==> config.mk <==
export PLATFORM = ihp-sg13g2
export DESIGN_NAME = bus_to_reg_bank
export DESIGN_NICKNAME = d
export VERILOG_FILES = /design/src/rtl/bus_to_reg_bank.sv
export SDC_FILE = /design/constraint.sdc
export NUM_CORES = 1
export LEC_CHECK = 0
export BUFFER_PORTS_ARGS = -buffer_cell sg13g2_buf_4
export CAP_MARGIN = 20
export CORE_AREA = 24 24 139 165
export CTS_BUF_LIST = sg13g2_buf_8
export DETAILED_ROUTE_END_ITERATION = 10
export DIE_AREA = 0 0 163 189
export PLACE_DENSITY = 0.59
export SETUP_SLACK_MARGIN = 0.5
export SLEW_MARGIN = 20
export SYNTH_ARGS = -nofsm -noshare
export SYNTH_HDL_FRONTEND = slang
export SYNTH_SLANG_ARGS = --single-unit
==> constraint.sdc <==
create_clock -name CLK -period 2.3 [get_ports CLK]
set_input_delay 0.345 -clock CLK [delete_from_list [all_inputs] [get_ports CLK]]
set_output_delay 0.345 -clock CLK [all_outputs]
set_load 0.05 [all_outputs]
==> src/rtl/bus_to_reg_bank.sv <==
// Bus-to-register-bank transfer unit: a word captured from the shared bus is
// written byte-wise into one of four registers through an IDLE/WRITE/ACK handshake.
module bus_to_reg_bank #(
  parameter logic [15:0] RESET_VAL = 16'h0000
) (
  input  logic        CLK,
  input  logic        RST,
  input  logic [15:0] FROM_BUS,
  input  logic [1:0]  DST_SEL,
  input  logic [1:0]  BE,
  input  logic        LOAD,
  output logic [15:0] R0,
  output logic [15:0] R1,
  output logic [15:0] R2,
  output logic [15:0] R3,
  output logic        BUSY,
  output logic        DONE
);

  typedef enum logic [1:0] {
    IDLE  = 2'b00,
    WRITE = 2'b01,
    ACK   = 2'b10
  } state_t;

  state_t      state_q, state_d;
  logic [15:0] hold_q, hold_d;
  logic [1:0]  sel_q, sel_d;
  logic [1:0]  be_q, be_d;
  logic [15:0] regs_q [4];
  logic [15:0] regs_d [4];
  logic        busy_q, busy_d;
  logic        done_q, done_d;

  always_comb begin
    state_d = state_q;
    hold_d  = hold_q;
    sel_d   = sel_q;
    be_d    = be_q;
    for (int i = 0; i < 4; i++) begin
      regs_d[i] = regs_q[i];
    end

    case (state_q)
      IDLE: begin
        if (LOAD) begin
          hold_d  = FROM_BUS;
          sel_d   = DST_SEL;
          be_d    = BE;
          state_d = WRITE;
        end
      end
      WRITE: begin
        if (be_q[0]) regs_d[sel_q][7:0]  = hold_q[7:0];
        if (be_q[1]) regs_d[sel_q][15:8] = hold_q[15:8];
        state_d = ACK;
      end
      ACK:     state_d = IDLE;
      // The unused encoding falls back to IDLE without touching the bank.
      default: state_d = IDLE;
    endcase

    busy_d = (state_d == WRITE) || (state_d == ACK);
    done_d = (state_d == ACK);
  end

  always_ff @(posedge CLK or posedge RST) begin
    if (RST) begin
      state_q <= IDLE;
      hold_q  <= 16'h0000;
      sel_q   <= 2'b00;
      be_q    <= 2'b00;
      busy_q  <= 1'b0;
      done_q  <= 1'b0;
      for (int i = 0; i < 4; i++) begin
        regs_q[i] <= RESET_VAL;
      end
    end else begin
      state_q <= state_d;
      hold_q  <= hold_d;
      sel_q   <= sel_d;
      be_q    <= be_d;
      busy_q  <= busy_d;
      done_q  <= done_d;
      for (int i = 0; i < 4; i++) begin
        regs_q[i] <= regs_d[i];
      end
    end
  end

  assign R0   = regs_q[0];
  assign R1   = regs_q[1];
  assign R2   = regs_q[2];
  assign R3   = regs_q[3];
  assign BUSY = busy_q;
  assign DONE = done_q;

endmodule

Word level (Yosys, flattened, before mapping)
Cells that the tools add are included.
- magnitude comparators: 2
- equality and inequality tests: 3
- mux-type cells: 11
- bitwise gates (word level): 1
- reduce and logical (&&, ||, !) cells: 4
- operator list (kind ; number):
    $mux 64 ; 3
    $bwmux 64 ; 2
    $demux 16 s2 ; 2
    $mux 16 ; 1
    $mux 8 ; 1
    $eq 2x1->1 const B ; 2
    $pmux 2 s2 ; 1
    $ge 3x3->1 const B ; 1
    $lt 3x1->1 const B ; 1
    $not 2->3 ; 1
    $eq 2x2->1 const B ; 1
    $logic_not 2->1 ; 1
    $mux 2 ; 1
    $reduce_and 2->1 ; 1
    $logic_and 1x1->1 ; 1
    $logic_or 1x1->1 ; 1
- flip-flop bits (word level): 88
- input port bits: 23
- output and inout port bits: 66
- logic and storage cells: 31

Longest topological paths before layout
- word-level depth: 10
- gate-level depth with buffers: 5
- depth with buffers taken out: 3

Least setup slack after synthesis
OpenSTA, ideal clock, no wires.
- path kind: register to register
- start point: register DONE (netlist name)
- end point: register regs_q, in the netlist R1[10]
- library setup time: 0.123 ns
- data arrival time: 0.978 ns
- data required time: 2.177 ns
- slack: 1.199 ns
- stages on the path, launching flop included: 4
- buffers on the path: 0
- clock period less this slack: 1.101 ns
- cells stage by stage: dfrbpq_1 > nand2b_2 > nor3_2 > mux2_1
- RTL lines (item ; RTL line ; text):
    to (signal, indexed assignment) ; 86 ; regs_q[i] <= regs_d[i];
    to (decl) ; 30 ; logic [15:0] regs_q [4];

Worst setup path after layout
- start point: input port LOAD
- end point: register hold_q[12]
- longest elaborated chain between the ends: 1
- ends and longest elaborated chain (item ; RTL line ; text):
    from (decl) ; 11 ; input logic LOAD,
    $reduce_and 2->1 (no source line) ; - ;
    to (signal assigned) ; 80 ; hold_q <= hold_d;
    to (decl) ; 27 ; logic [15:0] hold_q, hold_d;
No other way between the ends.
A chain may end at the register's enable or synchronous reset.

==> results_dict.tcl <==
set metrics [dict create \
    hold_violations 0 \
    finalWorstSetupSlack_ns 1.022 \
    ys_top_cells_by_area "dfrbpq_1 70%, mux2_1 25%, buf_8 1.2%" \
    core.rowCount 36 \
    cts_stage_hold_buffer_count 0 \
    worst_setup_path_start_kind "input port" \
    synth_top_area_cell "dfrbpq_1" \
    critical_path.cell_chain "buf_4, inv_1, nor3_1, buf_1, mux2_1" \
    drt-wirelength-per-cell_um 35.97 \
    design.core.area_um2 15610 \
    avgSynthCellArea_um2 31.15 \
    globalRoute.totalOverflow 0 \
    period_needed_ns 1.278 \
    detail_route.vias_per_cell 5.844 \
    groute.usage.overall 0.05289 \
    critical_path_start_end_classification "in2reg" \
    synth_seq_cells 87 \
    sequential_fraction_of_the_synthesis_area 0.7016 \
    die_h_um 189 \
    cts_max_level 4 \
    insertedDiodeCount 0 \
    clock_tree.root_cell "buf_8" \
    synth.lib_cells_used.distinct 13 \
    final_setup_skew_ns 0.006058 \
    tritoncts_num_sinks 87 \
    cp-end-kind "register" \
    setup_tns_ns 0 \
    failed_checks "fanout limit" \
    maxSlewViolCount 0 \
    worstPathArrival_ns 1.39 \
    worst_setup_hold_path_clk_slew_ns 0.03 \
    cts_buffers 17 \
    maximum_number_of_pins_on_one_net_before_global_route_repair 17 \
    leakagePower_uw 0.5518 \
    power-per-cell-area_nw_per_um2 782.4 \
    critical_path.max_stage_delay_ns 0.39 \
    fp.dieArea_um2 30810 \
    top_level_ports 89 \
    wp_data_required_ns 2.41 \
    postCtsResizedCells 0 \
    pre_cts_slack_ns 0.7502 \
    max-slew-margin-rel 0.8048 \
    grt_antenna_before_repair 0 \
    synth_area_um2 6075 \
    status "finished with violations" \
    worst_skew_pair.late_latency_ns 0.23 \
    dp_hpwl_um 8751 \
    tritoncts "done" \
    placer_s_final_routability_congestion_estimate 0.5407 \
    area_growth_syn_to_layout_pct 29.00 \
    final_layout_size_suffix_gt1_frac 0.3656 \
    slowest_stage "nor3_1" \
    finalWirelength_um 11510 \
    yosys_warnings 1 \
    cts_buffer_depth 2 \
    grt_pass1_wl_um 17140 \
    synth_top_area_share 0.7016 \
    syn_nets 218 \
    worstPathBufferInverterCount 3 \
    initialDrtViolationCount 66 \
    port_buffers 88 \
    via_count_of_the_first_global_routing_pass 2232 \
    worst_pin_slew_ns 0.4894 \
    hold_path.class "reg2reg" \
    postCtsSetupBuffers 0 \
    finish.net_count 336 \
    postSynthCellCount 195 \
    irDropWorstVdd_uv 6822 \
    cp_max_fo 8 \
    remaining_drc_errors 0 \
    num_vias 1870 \
    setup_viol 0 \
    cap_viol_max_count 0 \
    starting_density_of_the_core 0.3891 \
    totalPowerFinal_uw 6131 \
    grt_setup_unrepaired "no" \
    max_freq_mhz 782.7 \
    filler_instances 818 \
    drv_fanout 1 \
    ant_nets 0 \
    finalCritPeriodShare 0.5555 \
    tapcell.inserted 0 \
    die_x_um 163 \
    detailedRoute.firstPassIterationCount 3 \
    critical_path.top_delay_family "buffers and inverters" \
]
cell families after synthesis:
family	count (synthesis)	share of synthesized area
simple gates	15	0.02927
mux	84	0.2509
buf+inv	8	0.01673
flops	87	0.7016
compound gates	1	0.001493
power breakdown:
group          internal (uW)  switching, uW
registers               2910            272
logic                    851           1170
clock network            549            383
total                   4310           1820
cell usage after synthesis (all sizes together):
cell type  instances
dfrbpq            87
nand2b             3
mux2              84
nor2               4
nor3               5
buf                4
nand3b             1
nand2              2
inv                4
a21oi              1
through the flow:
stage                       util  hold slack [ns]  area [um2]  cells
after detailed placement  0.4732           0.2790        7386    294
after CTS                 0.5020           0.2892        7836    320
after global routing      0.5020           0.2829        7836    320
after global placement    0.4732           0.2769        7386    294
final                     0.5020           0.2867        7836    320
after floorplan                -           0.3038        6076    195
state kept, by name (all words and copies together), names as in the netlist:
register,flops
R3,16
R2,16
hold_q,16
R1,16
be_q,2
sel_q,2
state_q,1
BUSY,1
R0,16
DONE,1
path summary, 6_finish.rpt:
path                              end  slack [ns]  depth (start not counted)  from
setup / recovery           hold_q[12]        1.02                          5  LOAD
hold / removal                   BUSY        0.29                          1  DONE
setup reg to reg           hold_q[12]        1.03                          3  DONE
hold reg to reg                  BUSY        0.29                          1  DONE
max in group asynchronous       R3[8]        1.32                          5   RST
min in group asynchronous       R1[2]        0.37                          2   RST
layout by cell type, fill, tap and decap left out:
| cell type | instances |
|---|---|
| buf_4 | 88 |
| dfrbpq_1 | 87 |
| mux2_1 | 84 |
| buf_8 | 17 |
| buf_1 | 13 |
| inv_1 | 12 |
| nor2_2 | 4 |
| nor3_2 | 4 |
| nand2b_1 | 2 |
| nand2_1 | 2 |
| buf_2 | 2 |
| nand3b_1 | 1 |
| nand2b_2 | 1 |
| nor3_1 | 1 |
| a21oi_1 | 1 |
| inv_2 | 1 |
worst register-to-register path, stage delays in order (launching register included):
cell and delay, ns:
dfrbpq_1 0.20, nor3_1 0.39, buf_1 0.34, mux2_1 0.22
final cells by class:
type	instances	area, um2	share of cell area
clock buffer	17	401.0	0.05117
clock inverter	9	48.99	0.006251
inverter	4	23.59	0.003010
multi-input combinational	100	1711	0.2183
sequential	87	4262	0.5439
timing repair buffer	103	1390	0.1774
metal layers:
layer / track usage / up-vias / wire length, um
Metal2: 0.1175 / 857 / 5618
Metal4: 0 / 0 / 0
Metal5: 0 / - / 0
Metal3: 0.09566 / 0 / 5892
Metal1: - / 1013 / -
(Power assumes the default switching activity.)
